<file path="config.mk">
export PLATFORM = asap7
export DESIGN_NAME = clk_controller
export DESIGN_NICKNAME = d
export VERILOG_FILES = /design/src/rtl/clk_controller.sv
export SDC_FILE = /design/constraint.sdc
export NUM_CORES = 1
export LEC_CHECK = 0
export BUFFER_PORTS_ARGS = -buffer_cell BUFx4_ASAP7_75t_R
export CAP_MARGIN = 30
export CORE_ASPECT_RATIO = 1.75
export CORE_MARGIN = 2
export CORE_UTILIZATION = 25
export CORNER = TC
export CTS_BUF_LIST = BUFx16f_ASAP7_75t_R
export CTS_CLUSTER_SIZE = 28
export DETAILED_ROUTE_END_ITERATION = 8
export MAX_ROUTING_LAYER = M5
export PLACE_DENSITY_LB_ADDON = 0.12
export SKIP_CTS_REPAIR_TIMING = 1
export SYNTH_ARGS = -nofsm -noshare
export SYNTH_HDL_FRONTEND = slang
export SYNTH_SLANG_ARGS = --single-unit
</file>
<file path="constraint.sdc">
# times in ps, capacitances in fF
create_clock -name i_clk_in -period 769 [get_ports i_clk_in]
set_input_delay 153.8 -clock i_clk_in [delete_from_list [all_inputs] [get_ports i_clk_in]]
set_output_delay 153.8 -clock i_clk_in [all_outputs]
set_load 0.5 [all_outputs]
</file>
<file path="src/rtl/clk_controller.sv">
// clk_controller: CPU clock generator for the SAP-2 core.
// Produces a divided free-running clock (four speeds), single-step pulses
// from a debounced button, and one-cycle rise/fall strobes aligned with clk_out.
// A halt never truncates a high phase; only enable low or reset cut it short.
module clk_controller #(
  parameter int DIV_WIDTH        = 25,
  parameter int DIV_0            = 25_000_000,
  parameter int DIV_1            = 2_500_000,
  parameter int DIV_2            = 250_000,
  parameter int DIV_3            = 2_500,
  parameter int STEP_HIGH_CYCLES = 1_000
) (
  input  logic       i_clk_in,
  input  logic       i_rst,
  input  logic       i_enable,
  input  logic       i_hlt,
  input  logic       i_mode,
  input  logic [1:0] i_speed_sel,
  input  logic       i_step,
  output logic       o_clk_out,
  output logic       o_clk_rise,
  output logic       o_clk_fall,
  output logic       o_running
);

  typedef enum logic [1:0] {
    ST_IDLE      = 2'd0,
    ST_RUN_LOW   = 2'd1,
    ST_RUN_HIGH  = 2'd2,
    ST_STEP_HIGH = 2'd3
  } state_t;

  // A zero step width would never terminate the pulse, so it is clamped to one.
  localparam int STEP_LEN = (STEP_HIGH_CYCLES < 1) ? 1 : STEP_HIGH_CYCLES;
  localparam logic [DIV_WIDTH-1:0] CNT_ZERO  = {DIV_WIDTH{1'b0}};
  localparam logic [DIV_WIDTH-1:0] CNT_ONE   = {{(DIV_WIDTH-1){1'b0}}, 1'b1};
  localparam logic [DIV_WIDTH-1:0] STEP_LAST = DIV_WIDTH'(STEP_LEN - 1);
  localparam logic [DIV_WIDTH-1:0] RST_DIV   =
    (DIV_WIDTH'(DIV_0) == CNT_ZERO) ? CNT_ONE : DIV_WIDTH'(DIV_0);

  // Map a speed selection to its half-period; a zero divisor becomes one so
  // the terminal-count compare never wraps.
  function automatic logic [DIV_WIDTH-1:0] sel_div(input logic [1:0] sel);
    logic [DIV_WIDTH-1:0] v;
    case (sel)
      2'd0:    v = DIV_WIDTH'(DIV_0);
      2'd1:    v = DIV_WIDTH'(DIV_1);
      2'd2:    v = DIV_WIDTH'(DIV_2);
      2'd3:    v = DIV_WIDTH'(DIV_3);
      default: v = DIV_WIDTH'(DIV_0);
    endcase
    if (v == CNT_ZERO) begin
      sel_div = CNT_ONE;
    end else begin
      sel_div = v;
    end
  endfunction

  state_t               r_state;
  logic [DIV_WIDTH-1:0] r_cnt;
  logic [DIV_WIDTH-1:0] r_div_q;
  logic                 r_step_d;
  logic                 r_clk_out;
  logic                 r_clk_rise;
  logic                 r_clk_fall;
  logic                 r_running;

  state_t               w_state_nxt;
  logic [DIV_WIDTH-1:0] w_cnt_nxt;
  logic [DIV_WIDTH-1:0] w_div_nxt;
  logic [DIV_WIDTH-1:0] w_div_sel;
  logic [DIV_WIDTH-1:0] w_cnt_inc;
  logic                 w_step_edge;
  logic                 w_go;
  logic                 w_div_done;
  logic                 w_step_done;
  logic                 w_high_nxt;

  assign w_step_edge = i_step & ~r_step_d;
  assign w_go        = i_enable & ~i_hlt;
  assign w_div_sel   = sel_div(i_speed_sel);
  assign w_cnt_inc   = r_cnt + CNT_ONE;
  assign w_div_done  = (r_cnt == (r_div_q - CNT_ONE));
  assign w_step_done = (r_cnt == STEP_LAST);
  assign w_high_nxt  = (w_state_nxt == ST_RUN_HIGH) || (w_state_nxt == ST_STEP_HIGH);

  // Next-state, counter and divisor-latch decisions for the clock FSM.
  always_comb begin
    w_state_nxt = r_state;
    w_cnt_nxt   = r_cnt;
    w_div_nxt   = r_div_q;
    case (r_state)
      ST_IDLE: begin
        if (w_go && !i_mode) begin
          w_state_nxt = ST_RUN_LOW;
          w_cnt_nxt   = CNT_ZERO;
          w_div_nxt   = w_div_sel;
        end else if (w_go && i_mode && w_step_edge) begin
          w_state_nxt = ST_STEP_HIGH;
          w_cnt_nxt   = CNT_ZERO;
        end else begin
          w_state_nxt = ST_IDLE;
        end
      end
      ST_RUN_LOW: begin
        // Output is already low here, so any stop request can act at once.
        if (!i_enable || i_hlt || i_mode) begin
          w_state_nxt = ST_IDLE;
          w_cnt_nxt   = CNT_ZERO;
        end else if (w_div_done) begin
          w_state_nxt = ST_RUN_HIGH;
          w_cnt_nxt   = CNT_ZERO;
        end else begin
          w_cnt_nxt   = w_cnt_inc;
        end
      end
      ST_RUN_HIGH: begin
        // Only enable low cuts the high phase; hlt/mode wait for its end.
        if (!i_enable) begin
          w_state_nxt = ST_IDLE;
          w_cnt_nxt   = CNT_ZERO;
        end else if (w_div_done) begin
          if (!i_hlt && !i_mode) begin
            w_state_nxt = ST_RUN_LOW;
            w_cnt_nxt   = CNT_ZERO;
            w_div_nxt   = w_div_sel;
          end else begin
            w_state_nxt = ST_IDLE;
            w_cnt_nxt   = CNT_ZERO;
          end
        end else begin
          w_cnt_nxt   = w_cnt_inc;
        end
      end
      ST_STEP_HIGH: begin
        // Step edges seen here are dropped rather than queued.
        if (!i_enable || w_step_done) begin
          w_state_nxt = ST_IDLE;
          w_cnt_nxt   = CNT_ZERO;
        end else begin
          w_cnt_nxt   = w_cnt_inc;
        end
      end
      default: begin
        w_state_nxt = ST_IDLE;
        w_cnt_nxt   = CNT_ZERO;
        w_div_nxt   = RST_DIV;
      end
    endcase
  end

  // State register plus outputs registered from the next-state decode.
  always_ff @(posedge i_clk_in) begin
    if (i_rst) begin
      r_state    <= ST_IDLE;
      r_cnt      <= CNT_ZERO;
      r_div_q    <= RST_DIV;
      r_step_d   <= 1'b0;
      r_clk_out  <= 1'b0;
      r_clk_rise <= 1'b0;
      r_clk_fall <= 1'b0;
      r_running  <= 1'b0;
    end else begin
      r_state    <= w_state_nxt;
      r_cnt      <= w_cnt_nxt;
      r_div_q    <= w_div_nxt;
      r_step_d   <= i_step;
      r_clk_out  <= w_high_nxt;
      r_clk_rise <= w_high_nxt & ~r_clk_out;
      r_clk_fall <= ~w_high_nxt & r_clk_out;
      r_running  <= (w_state_nxt != ST_IDLE);
    end
  end

  assign o_clk_out  = r_clk_out;
  assign o_clk_rise = r_clk_rise;
  assign o_clk_fall = r_clk_fall;
  assign o_running  = r_running;

endmodule

</file>
Word level (Yosys, flattened, before mapping) --
Index checks and enable logic that the tools add are counted.
Operators by class: $add $sub $neg 2, equal/unequal tests 15, multiplexer cells 23, bitwise operators 8, reductions and logical operators 17
Operators with widths (count):
- 25-bit two-way mux | 11
- 25-bit case mux with 4 select lines | 2
- 25-bit case mux with 2 select lines | 1
- 25-bit by 1-bit adder with 25-bit output (second input constant) | 1
- 25-bit by 10-bit equality test with 1-bit output (second input constant) | 1
- 25-bit equality test | 1
- 25-bit logical NOT | 1
- 25-bit by 1-bit subtractor with 25-bit output (second input constant) | 1
- 2-bit two-way mux | 7
- 2-bit equality test (second input constant) | 6
- 2-bit != test (second input constant) | 4
- 2-bit case mux with 4 select lines | 1
- 5-bit AND reduction | 1
- 1-bit AND | 4
- 2-bit by 1-bit equality test with 1-bit output (second input constant) | 2
- 1-bit logical AND | 4
- 2-bit logical NOT | 2
- 1-bit logical OR | 4
- 1-bit NOT | 4
- 2-bit nonzero test | 2
- 1-bit logical NOT | 3
- 3-bit != test (second input constant) | 1
- 1-bit two-way mux | 1
Word-level totals: flip-flop bits (word level) 57, bits of input ports 8, output and inout port bits 4, logic and storage cells 73

Logic depth before layout (Yosys ltp) --
Gate-level depths: netlist of the first run.
depth in word-level cells 11, gate-level depth with buffers 10, depth with buffers taken out 8

Least setup slack after synthesis of the first run --
OpenSTA, ideal clock, no wires.
path kind flip-flop to flip-flop, start register r_cnt[4], end register r_cnt[24], data arrival time 404.5 ps, required time 748.9 ps, slack 344.4 ps, cell stages (with the launch flop) 10, clock period less this slack 424.6 ps, cell sequence DFFHQNx1 > OR5x1 > BUFx2 > OR4x1 > OR3x1 > OR3x1 > OR2x2 > OR4x1 > XOR2x2 > OA211x2
Between the ends: cells in the longest elaborated chain, start to end 4, elaborated cells between the ends (all ways) 9, those cells by class add/sub: 1; eq/ne: 2; mux: 5; reduce/logical: 1
RTL lines:
- start, declared | RTL line 60 | logic [DIV_WIDTH-1:0] r_cnt;
- start signal, assigned | RTL line 165 | r_cnt <= w_cnt_nxt;
- 25-bit by 1-bit adder with 25-bit output (tied with other cells) | RTL line 82 | assign w_cnt_inc = r_cnt + CNT_ONE;
- 25-bit two-way mux / 1-bit logical OR (equally long branches) | RTL line 110, 137
- 25-bit two-way mux, on equally long branches | RTL line 119, 107, 137
- 25-bit case mux with 4 select lines (*) | RTL line 92 | case (r_state)
Mark *: on every way between the ends. The rest lies on a longest branch, timed or not. A chain may end at the register's enable or synchronous reset.

Final worst setup path of the first run --
start register r_div_q[15], end register r_cnt[5]
Between the ends: cells in the longest elaborated chain, start to end 5, elaborated cells between the ends (all ways) 6, those cells by class add/sub: 1; eq/ne: 1; mux: 4
RTL lines:
- start, declared | RTL line 61 | logic [DIV_WIDTH-1:0] r_div_q;
- start signal, assigned | RTL line 166 | r_div_q <= w_div_nxt;
- 25-bit by 1-bit subtractor with 25-bit output (*) | RTL line 83 | assign w_div_done = (r_cnt == (r_div_q - CNT_ONE));
- 25-bit equality test (*) | RTL line 83
- 25-bit two-way mux (*) | RTL line 110 | end else if (w_div_done) begin
- 25-bit two-way mux, on equally long branches | RTL line 119, 107
- 25-bit case mux with 4 select lines (*) | RTL line 92
Marked as above.

==> results of run 1 <==
## critical path: stages (launching register included)
cell and delay [ps]:
DFFHQNx1_ASAP7_75t_R 95, AND5x2_ASAP7_75t_R 73, AO21x1_ASAP7_75t_R 34, XNOR2x2_ASAP7_75t_R 37
OR5x1_ASAP7_75t_R 43, OR5x1_ASAP7_75t_R 52, OA22x2_ASAP7_75t_R 61, OA21x2_ASAP7_75t_R 53
AO221x1_ASAP7_75t_R 36
## final timing paths
kind                             startpoint         end
worst max register to register  r_div_q[15]    r_cnt[5]
worst min register to register   r_div_q[7]  r_div_q[7]
worst max-delay path            r_div_q[15]    r_cnt[5]
worst min-delay path             r_div_q[7]  r_div_q[7]
## per-stage QoR
stage / hold slack (ps) / power [uW]
6_report: 65.5 / 180
3_5_place_dp: 65.6 / 110
4_1_cts: 65.8 / 182
3_3_place_gp: 64.8 / 110
5_1_grt: 69.4 / 185
2_1_floorplan: 60.6 / 104
## power by group through the flow
| stage | clock (uW) | combinational [uW] | sequential (uW) |
|---|---|---|---|
| 5_1_grt | 75.0 | 36.8 | 73.6 |
| 2_1_floorplan | 0 | 30.4 | 73.4 |
| 4_1_cts | 73.3 | 35.3 | 73.4 |
| 3_3_place_gp | 0 | 35.5 | 74.9 |
| 6_report | 71.6 | 34.9 | 73.3 |
| 3_5_place_dp | 0 | 35.3 | 74.9 |
## per-layer routing
| metal | routed length [um] | vias up |
|---|---|---|
| M1 | - | 1294 |
| M2 | 409 | 1859 |
| M3 | 658 | 101 |
| M4 | 27 | 17 |
| M5 | 45 | 0 |
| M6 | 0 | 0 |
| M7 | 0 | - |
## synth_stat cells
library cell / count
AND5x1_ASAP7_75t_R: 9
XNOR2x2_ASAP7_75t_R: 15
AND4x1_ASAP7_75t_R: 11
OAI21x1_ASAP7_75t_R: 4
AO21x1_ASAP7_75t_R: 18
AO31x2_ASAP7_75t_R: 2
NOR2x1_ASAP7_75t_R: 29
NAND2x1_ASAP7_75t_R: 7
AND2x2_ASAP7_75t_R: 15
AND5x2_ASAP7_75t_R: 2
AOI211x1_ASAP7_75t_R: 4
OR4x1_ASAP7_75t_R: 8
AO221x1_ASAP7_75t_R: 9
AOI221x1_ASAP7_75t_R: 1
OA31x2_ASAP7_75t_R: 2
BUFx6f_ASAP7_75t_R: 2
AOI21x1_ASAP7_75t_R: 11
DFFHQNx1_ASAP7_75t_R: 41
INVx1_ASAP7_75t_R: 39
NOR3x1_ASAP7_75t_R: 2
OR2x2_ASAP7_75t_R: 7
OA211x2_ASAP7_75t_R: 21
OA22x2_ASAP7_75t_R: 2
AND3x1_ASAP7_75t_R: 19
OR3x1_ASAP7_75t_R: 21
AO222x2_ASAP7_75t_R: 1
OR5x1_ASAP7_75t_R: 4
NAND3x1_ASAP7_75t_R: 1
BUFx3_ASAP7_75t_R: 3
XOR2x2_ASAP7_75t_R: 8
OA21x2_ASAP7_75t_R: 23
BUFx2_ASAP7_75t_R: 15
AO32x1_ASAP7_75t_R: 2
## layout make-up
| type | count | area (um^2) | share of cell area [%] |
|---|---|---|---|
| multi-input combinational | 258 | 28.7 | 58.6 |
| sequential | 41 | 12.0 | 24.4 |
| tap | 128 | 3.73 | 7.62 |
| inverter | 39 | 1.71 | 3.48 |
| clock buffer | 5 | 1.60 | 3.27 |
| timing repair buffer | 11 | 1.12 | 2.29 |
| clock inverter | 3 | 0.131 | 0.268 |
## sequential cells by signal, summed over array words and instances, names as in the netlist
name,count
r_step_d,1
o_clk_rise,1
r_div_q,10
r_state,1
o_clk_fall,1
o_clk_out,1
o_running,1
r_cnt,25
## cell families (layout without fill, tap and decap cells)
kind of cell | count (synthesis) | after routing | share of synthesized area [%]
buf+inv | 59 | 58 | 7.62
flops | 41 | 41 | 27.2
xor+xnor | 23 | 23 | 8.38
compound gates | 100 | 100 | 27.1
simple gates | 135 | 135 | 29.7
==> impl_results.md, run 1 <==
* Y dimension of the die at 21.6 um
* ANT cells at 0
* Max Clock Freq at approximately 2000 MHz
* Flip-flop and latch count after synthesis at 41
* Final setup margin at between 200 and 300 ps
* Worst vdd rail ir drop at 1390 uV
* Fill cell instance count of the final layout at around 840
* Synth Instances at 358
* Wire length of the first global-routing pass at 1710 um
* Distinct cell type count of the synthesized netlist at 33
* Port Buffer Count at 11
* Max-cap viol count at 0
* Core region area at 172 um^2
* Final weighted congestion in routability-driven placement at 0.611
* M2 capacity usage during global routing at 8.65%
* Number of nets in the finished design at 364
* Wirelength, routed at 1140 um
* Starting Density at 25.6%
* Drt first-iter violations at 71
* Depth of the most critical reg-to-reg path at 8
* Final antenna-violating net count at 0
* CTS Buf Count at 5
* CTS tree: built
* Number of clock sinks at 41
* Sw frac at 27.7%
* Worst Hold Class: flop to flop
* Most heavily used metal layer in global routing: M3
* Number of slew-limit violations in the final report at 0
* Maximum number of pins on one net before global-route repair at 30
* Top-area cell type share of the netlist area at 27.2%
* Detail Placement HPWL at slightly below 900 um
* Data required, critical path at between 800 and 900 ps
* Cell type contributing the most total cell area after synthesis: DFFHQNx1_ASAP7_75t_R
* Final period util at 65.1%
* Largest fanout of any net on the critical path at 23
* Internal cell power at 130 uW
* Total Die Area at 302 um^2
* # rows at 64
* GRT Total Usage at 6.02%
* H-tree depth reported by CTS at 2
* Design Area, Final at slightly below 50 um^2
* Actual transition at the worst max-transition pin at 189 ps
* Leading cell type in the layout, fill and taps excluded: INVx1_ASAP7_75t_R
* CP Class: flop to flop
* Maximum clock insertion buffer count at 2
* Signed area change from the synthesized netlist to the final layout at 11.2%
* Share of layout cells above drive strength 1 at roughly a third
* Setup-violating endpoint count in the final report at 0
* Final cell utilization of the core at 28.5%
* Switch Pwr at 49.9 uW
* Via count of the first global-routing pass at 3048
* Final clock skew at 2.80 ps
* Commonest cells after routing, fill and taps aside: INVx1_ASAP7_75t_R, DFFHQNx1_ASAP7_75t_R, NOR2x1_ASAP7_75t_R
* Clk pwr share at 39.9%
* Initial DRT Pass Iterations at 4
* Kind of launch point of the worst setup path: flop
* Via total after detailed routing at 3271
* I/O pin total at 12
* Worst slew margin relative to its limit at 41.0%
* Post-synthesis instance area at roughly 44 um^2
* Power per standard cell area at around 3700 mW/mm^2
* DRC Markers at 0
* Instance area at placement at ~47 um^2
* M4 track utilization from global routing at 0.616%
* Syn avg cell area at 0.123 um^2
* Clock Pin Slew Worst Setup and Hold Paths at 12 ps
* Synth Net Count at 366
* Root buf cell: BUFx16f_ASAP7_75t_R
* Global Route M3 Usage at a little over a tenth
* Routed wire per std cell at approximately 2.4 um
* Register-to-Register Setup Slack at 269 ps
* Clock latency reported for the late side of the worst-skew pair at 42 ps
* Final-layout setup total negative slack at 0 ps
* Combinational share of power at 19.4%
* Sequential-to-total area share from yosys stat at 27.2%
* Depth of the worst hold-timing path at 1
* RSZ-0062 raised after global routing: no
* Leftover overflow at the end of global routing at 0
* Crit. End Element: flop
* Shortest clock period the worst path allows after layout at 500 ps
* Non-filler instance count after layout at around 490
* Vias/cell at 6.74
* Placed cells at 477
* Final count of hold timing violations at 0
* Area contributors post-synth: DFFHQNx1_ASAP7_75t_R, NOR2x1_ASAP7_75t_R, OA211x2_ASAP7_75t_R
* Signal arrival time at the worst endpoint at 536 ps
* Sequential cell fraction of total power at 40.8%
* Run status: completed
* Placement Setup Slack at 272 ps
* Count of synthesis-stage warnings from yosys at 1
* Leak Pwr at 0.0453 uW
* Die outline width at 14.0 um
Note: power is estimated with default switching activity, not from simulation.
==> run 2, diff against run 1 <==
--- a/config.mk
+++ b/config.mk
@@ -5,6 +5,7 @@
 export SDC_FILE = /design/constraint.sdc
 export NUM_CORES = 1
 export LEC_CHECK = 0
+export ABC_AREA = 1
 export BUFFER_PORTS_ARGS = -buffer_cell BUFx4_ASAP7_75t_R
 export CAP_MARGIN = 30
 export CORE_ASPECT_RATIO = 1.75
==> constraint.sdc (replaced) <==
# times in ps, capacitances in fF
create_clock -name i_clk_in -period 460 [get_ports i_clk_in]
set_input_delay 92 -clock i_clk_in [delete_from_list [all_inputs] [get_ports i_clk_in]]
set_output_delay 92 -clock i_clk_in [all_outputs]
set_load 0.5 [all_outputs]
==> impl_results.md, run 2 <==
* CP Class: flop to flop
* Kind of launch point of the worst setup path: flop
* Starting Density at 25.5% (-0.13 points)
* Total Die Area at 385 um^2 (+27%)
* Top-count cell post-synth: NAND2x1_ASAP7_75t_R
* Drt first-iter violations at 34 (-52%)
* Area contributors post-synth: DFFHQNx1_ASAP7_75t_R, NAND2x1_ASAP7_75t_R, NOR2x1_ASAP7_75t_R
* Area used by multi-input combinational logic at 42.8 um^2 (+49%)
* Final-layout setup total negative slack at 0 ps (unchanged)
* Top register by number of flip-flops: r_cnt
* Source of the critical timing path: r_cnt[0]
* Max Clock Freq at 2300 MHz (+15%)
* Number of slew-limit violations in the final report at 0 (unchanged)
* DRC Markers at 0 (unchanged)
* Leak Pwr at 0.0602 uW (+33%)
* Synth Instances at 527 (+47%)
* Signed area change from the synthesized netlist to the final layout at 12.0%
* Depth of the most critical reg-to-reg path at 14 (+6)
* Via total after detailed routing at 4039 (+23%)
* Via count of the first global-routing pass at 4012 (+32%)
* Signal arrival time at the worst endpoint at 463 ps (-74 ps)
* Shortest clock period the worst path allows after layout at 434 ps (-66.4 ps)
* Setup-violating endpoint count in the final report at 0 (unchanged)
* Post-synthesis instance area at 60.0 um^2 (+36%)
* Cell type contributing the most total cell area after synthesis: DFFHQNx1_ASAP7_75t_R
* Register-to-Register Setup Slack at 26 ps (-243 ps)
* Leading cell type in the layout, fill and taps excluded: NAND2x1_ASAP7_75t_R
* Vias/cell at 5.79 (-14%)
* Detail Placement HPWL at 1300 um (+47%)
* Hold path startpoint: i_speed_sel[1]
* Internal cell power at 232 uW (+79%)
* Clock Pin Slew Worst Setup and Hold Paths at 12 ps (about the same)
* Port Buffer Count at 11 (unchanged)
* Actual transition at the worst max-transition pin at 115 ps (-74.0 ps)
* Final antenna-violating net count at 0 (unchanged)
* Largest registers: r_cnt (25), r_div_q (10)
* Final cell utilization of the core at 28.6% (+0.065 points)
* Synth Net Count at 535 (+46%)
* Endpoint, Worst Hold: r_div_q[21]
* Sequential cell fraction of total power at 33.0% (-7.8 points)
* Async SR Flop Fraction at 0% (unchanged)
* Ranking of synthesized cells by instance count: NAND2x1_ASAP7_75t_R, NOR2x1_ASAP7_75t_R, INVx1_ASAP7_75t_R
* RSZ-0062 raised after global routing: no
* Top-area cell type share of the netlist area at 19.9% (-7.2 points)
* Flip-flop and latch area at 12.0 um^2 (unchanged)
* Root buf cell: BUFx16f_ASAP7_75t_R
* Maximum clock insertion buffer count at 2 (unchanged)
* Maximum number of pins on one net before global-route repair at 32 (+6.7%)
* Switch Pwr at 131 uW (+160%)
* Leading register cell type out of synthesis: DFFHQNx1_ASAP7_75t_R
* Clk pwr share at 35.4% (-4.5 points)
* Wire length of the first global-routing pass at 2330 um (+36%)
* Routed wire per std cell at 2.24 um (-4.6%)
* Placement Setup Slack at 15.4 ps (-256 ps)
* Clock latency reported for the late side of the worst-skew pair at 43 ps (about the same)
* ANT cells at 0 (unchanged)
* Crit. End Element: flop
* Worst Hold Class: input port to flop
* Y dimension of the die at 24.5 um (+14%)
* Depth of the worst hold-timing path at 2 (+1)
* Design Area, Final at 67.2 um^2 (+37%)
* Run status: completed
* Die outline width at 15.7 um (+12%)
* Wirelength, routed at 1570 um (+37%)
* H-tree depth reported by CTS at 2 (unchanged)
* Final clock skew at 2.65 ps (-0.149 ps)
* # rows at 75 (+17%)
* Number of flip-flops under the largest register name at 25 (unchanged)
* Final weighted congestion in routability-driven placement at 0.622 (+1.7%)
* Combinational share of power at 31.6% (+12 points)
* Max-cap viol count at 0 (unchanged)
* Core region area at 235 um^2 (+37%)
* Initial DRT Pass Iterations at 2 (-2)
* Worst slew margin relative to its limit at 64.1% (+23 points)
* Worst vdd rail ir drop at 2040 uV (+47%)
* Worst reg2reg path startpoint: r_cnt[0]
* CTS Buf Count at 5 (unchanged)
* Number of clock sinks at 41 (unchanged)
* Final period util at 94.4% (+29 points)
* Number of nets in the finished design at 555 (+52%)
* Data required, critical path at 489 ps (-316 ps)
* Count of synthesis-stage warnings from yosys at 1 (unchanged)
* Fill cell instance count of the final layout at 1150 (+37%)
* Syn avg cell area at 0.114 um^2 (-7.4%)
* Commonest cells after routing, fill and taps aside: NAND2x1_ASAP7_75t_R, NOR2x1_ASAP7_75t_R, INVx1_ASAP7_75t_R
* Final setup margin at 25.9 ps (-243 ps)
* Instance area at placement at 65.3 um^2 (+38%)
* CTS tree: built
* Sw frac at 36.1% (+8.3 points)
* Power per standard cell area at 5410 mW/mm^2 (+47%)
* Flip-flop and latch count after synthesis at 41 (unchanged)
* Final count of hold timing violations at 0 (unchanged)
* GRT Total Usage at 6.64% (+0.62 points)
* Sequential-to-total area share from yosys stat at 19.9% (-7.2 points)
* RR Endpoint: r_cnt[15]
* I/O pin total at 12 (unchanged)
* Distinct cell type count of the synthesized netlist at 30 (-9.1%)
* Leftover overflow at the end of global routing at 0 (unchanged)
* Largest fanout of any net on the critical path at 5 (-78%)
* Share of layout cells above drive strength 1 at 19.5% (-12 points)
-- run 2: changes by cell type after synthesis, sizes merged, moves of 14 or more --
cell	previous run	this run
OA21	23	9
NAND3	1	20
INV	39	69
AOI21	11	51
OAI21	4	47
XOR2	8	24
OA211	21	0
NAND2	7	90
NOR2	29	81
XNOR2	15	0
-- run 2: how the worst max path moves through the flow --
| stage | endpoint | slack (ps) |
|---|---|---|
| floorplan | r_div_q[16] | 52 |
| global placement | r_cnt[15] | 20 |
| detailed placement | r_cnt[15] | 15 |
| CTS | r_cnt[15] | 16 |
| global route | r_cnt[15] | 7 |
| finish | r_cnt[15] | 26 |
-- run 2: through the flow --
step	hold WS [ps]	power, uW	std cells
after global routing	69.4	376	698
after floorplan	68.5	217	527
after detailed placement	83.6	239	690
final	69.5	363	698
after CTS	66.7	368	698
after global placement	83.9	239	690
-- run 2: power groups by stage --
| stage | Combinational [uW] | Clock [uW] | Sequential (uW) |
|---|---|---|---|
| floorplan | 96.3 | 0 | 121 |
| global placement | 117 | 0 | 123 |
| detailed placement | 116 | 0 | 123 |
| CTS | 116 | 131 | 120 |
| global route | 121 | 135 | 120 |
| finish | 115 | 129 | 120 |
-- run 2: final cells by class --
class                           count  share of cell area (%)
Sequential cell                    41                    17.8
Clock inverter                      3                   0.325
Multi-Input combinational cell    397                    63.7
Inverter                           69                    4.64
Tap cell                          150                    6.51
Timing Repair Buffer               33                    4.62
Clock buffer                        5                    2.39
-- run 2: layer usage --
metal  track usage, %  wire length [um]
M7                  -                 0
M6                  -                 0
M5               1.68                45
M4              0.780                27
M3               13.4               985
M2               8.20               507
-- run 2: worst max-delay path, stage by stage (launching register included) --
cell and delay, ps:
DFFHQNx1_ASAP7_75t_R 69, NOR2x1_ASAP7_75t_R 26, NAND2x1_ASAP7_75t_R 20, NOR2x1_ASAP7_75t_R 23
NAND2x1_ASAP7_75t_R 33, NOR2x1_ASAP7_75t_R 30, NAND2x2_ASAP7_75t_R 23, NOR2x1_ASAP7_75t_R 23
INVx2_ASAP7_75t_R 19, NOR2x1_ASAP7_75t_R 24, NAND2x2_ASAP7_75t_R 27, NOR2x1_ASAP7_75t_R 26
AND2x2_ASAP7_75t_R 30, OR3x1_ASAP7_75t_R 29, AOI21x1_ASAP7_75t_R 13
-- run 2: cell families after synthesis --
group                     count (synthesis)  synth area share [%]
and+or+nand+nor                         257                  42.9
AOI/OAI and AO/OA                       116                  21.9
buffers and inverters                    89                  8.77
DFF                                      41                  19.9
xor gates and xnor gates                 24                  6.46
==> run 3, diff against run 2 <==
--- a/config.mk
+++ b/config.mk
@@ -5,7 +5,6 @@
 export SDC_FILE = /design/constraint.sdc
 export NUM_CORES = 1
 export LEC_CHECK = 0
-export ABC_AREA = 1
 export BUFFER_PORTS_ARGS = -buffer_cell BUFx4_ASAP7_75t_R
 export CAP_MARGIN = 30
 export CORE_ASPECT_RATIO = 1.75
==> impl_results.md, run 3 (same netlist as run 1, synthesis figures left out) <==
* Total Die Area at 302 um^2 (-21%)
* Clock latency reported for the late side of the worst-skew pair at 42 ps (about the same)
* Maximum clock insertion buffer count at 2 (unchanged)
* CTS tree: built
* Final period util at 93.5% (-0.85 points)
* Total buffers and inverters traversed by the critical path at 2 (+1)
* Final antenna-violating net count at 0 (unchanged)
* Routed wire per std cell at 2.34 um (+4.3%)
* Wirelength, routed at 1190 um (-24%)
* Detail Placement HPWL at 960 um (-26%)
* Family with the most delay on the worst path: simple AND/OR/NAND/NOR gates
* Signal arrival time at the worst endpoint at 465 ps (+3 ps)
* Root buf cell: BUFx16f_ASAP7_75t_R
* CTS Buf Count at 5 (unchanged)
* Number of clock sinks at 41 (unchanged)
* Number of slew-limit violations in the final report at 0 (unchanged)
* Worst slew margin relative to its limit at 48.2% (-16 points)
* Max stage delay on crit path at 59 ps (-10 ps)
* Shortest clock period the worst path allows after layout at 430 ps (-3.93 ps)
* H-tree depth reported by CTS at 2 (unchanged)
* Worst Hold Class: flop to flop
* Initial DRT Pass Iterations at 4 (+2)
* RSZ-0062 raised after global routing: no
* Data required, critical path at 495 ps (+7 ps)
* Wire length of the first global-routing pass at 1800 um (-23%)
* Maximum number of pins on one net before global-route repair at 24 (-25%)
* DRC Markers at 0 (unchanged)
* Placed cells at 500 (-28%)
* Kind of launch point of the worst setup path: flop
* RR Endpoint: r_cnt[10]
* Via count of the first global-routing pass at 3165 (-21%)
* Largest fanout of any net on the critical path at 13 (+8)
* Instance count on the critical path at 10 (-4)
* Number of nets in the finished design at 387 (-30%)
* Final clock skew at 3.08 ps (+0.425 ps)
* Share of layout cells above drive strength 1 at 36.8% (+17 points)
* Actual transition at the worst max-transition pin at 166 ps (+50.9 ps)
* Via total after detailed routing at 3356 (-17%)
* Power per standard cell area at 6320 mW/mm^2 (+17%)
* Instance area at placement at 49.3 um^2 (-25%)
* Max-cap viol count at 0 (unchanged)
* Top register by number of flip-flops: r_cnt
* Final weighted congestion in routability-driven placement at 0.617 (-0.76%)
* Depth of the most critical reg-to-reg path at 10 (-4)
* List of cells traversed by the critical path: BUFx3 > AND5x1 > AND5x2 > AOI21x1 > OR5x1 > OR5x1 > OA22x2 > BUFx6f > OA211x2 > AO221x1
* Leak Pwr at 0.0504 uW (-16%)
* Number of flip-flops under the largest register name at 25 (unchanged)
* Port Buffer Count at 11 (unchanged)
* Worst vdd rail ir drop at 2380 uV (+17%)
* ANT cells at 0 (unchanged)
* Depth of the worst hold-timing path at 2 (unchanged)
* Die outline width at 14.0 um (-11%)
* Setup-violating endpoint count in the final report at 0 (unchanged)
* Commonest cells after routing, fill and taps aside: DFFHQNx1_ASAP7_75t_R, INVx1_ASAP7_75t_R, NOR2x1_ASAP7_75t_R
* Leftover overflow at the end of global routing at 0 (unchanged)
* Source of the critical timing path: r_div_q[15]
* Vias/cell at 6.61 (+14%)
* Max Clock Freq at 2320 MHz (+0.91%)
* CP Class: flop to flop
* Endpoint of the worst setup timing path: r_cnt[10]
* Largest registers: r_cnt (25), r_div_q (10)
* Fill cell instance count of the final layout at 829 (-28%)
* Crit path max-delay cell type: DFFHQNx1_ASAP7_75t_R
* Final count of hold timing violations at 0 (unchanged)
* Clock Pin Slew Worst Setup and Hold Paths at 12 ps (about the same)
* Overall Power at 324 uW (-11%)
* GRT Total Usage at 6.29% (-0.35 points)
* Signed area change from the synthesized netlist to the final layout at 16.6%
* Starting Density at 25.6% (+0.13 points)
* Final-layout setup total negative slack at 0 ps (unchanged)
* Crit. End Element: flop
* Register-to-Register Setup Slack at 30 ps (+4 ps)
* Most common cell on crit path: OR5x1_ASAP7_75t_R
* Leading cell type in the layout, fill and taps excluded: DFFHQNx1_ASAP7_75t_R
* Run status: completed
* Non-filler instance count after layout at 508 (-27%)
* I/O pin total at 12 (unchanged)
* Drt first-iter violations at 77 (+130%)
* Worst reg2reg path startpoint: r_div_q[15]
* Y dimension of the die at 21.6 um (-12%)
* Design Area, Final at 51.4 um^2 (-24%)
* # rows at 64 (-15%)
* Core region area at 172 um^2 (-27%)
run 3: cell count changes in the layout (fill, tap and decap cells not counted), moves of 14 or more:
cell                 change
AOI21x1_ASAP7_75t_R     -40
NOR2x1_ASAP7_75t_R      -47
OA21x2_ASAP7_75t_R      +14
OAI21x1_ASAP7_75t_R     -43
OA211x2_ASAP7_75t_R     +21
NAND3x1_ASAP7_75t_R     -16
NAND2x1_ASAP7_75t_R     -79
XNOR2x2_ASAP7_75t_R     +15
INVx1_ASAP7_75t_R       -26
XOR2x2_ASAP7_75t_R      -14
run 3: area by class of cell:
cell class | instances | area, um^2 | area share [%]
Timing Repair Buffer | 34 | 3.19 | 6.22
Tap cell | 128 | 3.73 | 7.27
Sequential cell | 41 | 12.0 | 23.3
Inverter | 39 | 1.71 | 3.32
Clock inverter | 2 | 0.117 | 0.227
Multi-Input combinational cell | 258 | 28.7 | 55.9
Clock buffer | 6 | 1.92 | 3.75
run 3: worst min-delay path by stage:
| stage | from | to | slack (ps) |
|---|---|---|---|
| final | r_div_q[17] | r_div_q[17] | 72 |
| after global routing | r_div_q[17] | r_div_q[17] | 77 |
| after CTS | r_div_q[17] | r_div_q[17] | 73 |
| after detailed placement | r_div_q[17] | r_div_q[17] | 73 |
| after global placement | r_div_q[17] | r_div_q[17] | 73 |
| after floorplan | r_div_q[7] | r_div_q[7] | 61 |
run 3: per-layer routing:
layer	part of all wire (%)	track usage, %	vias up	routed length [um]
M1	-	-	1340	-
M2	35	8.71	1899	417
M5	2.8	1.47	0	33
M7	0	-	-	0
M3	60	12.2	101	712
M4	2.1	0.485	16	25
M6	0	-	0	0
run 3: worst reg2reg max path: cells and delay by family, from the launching register on:
| family | cells | stage delay [ps] |
|---|---|---|
| and+or+nand+nor | 4 | 182 |
| AOI/OAI and AO/OA | 4 | 122 |
| buffers and inverters | 2 | 61 |
| DFF | 1 | 59 |
run 3: per-stage QoR:
stage / hold WS (ps) / utilization, % / worst slack [ps]
floorplan: 60.6 / - / 35.4
global placement: 72.8 / 28.7 / 37.6
detailed placement: 72.5 / 28.7 / 37.2
CTS: 73.0 / 29.9 / 31.8
global route: 77.1 / 29.9 / 18.6
finish: 72.5 / 29.9 / 29.8
run 3: power by group:
group          internal, uW  total (uW)  switching, uW
logic                  29.3        66.6           37.3
clock network          90.9         137           46.6
registers               115         120           4.92
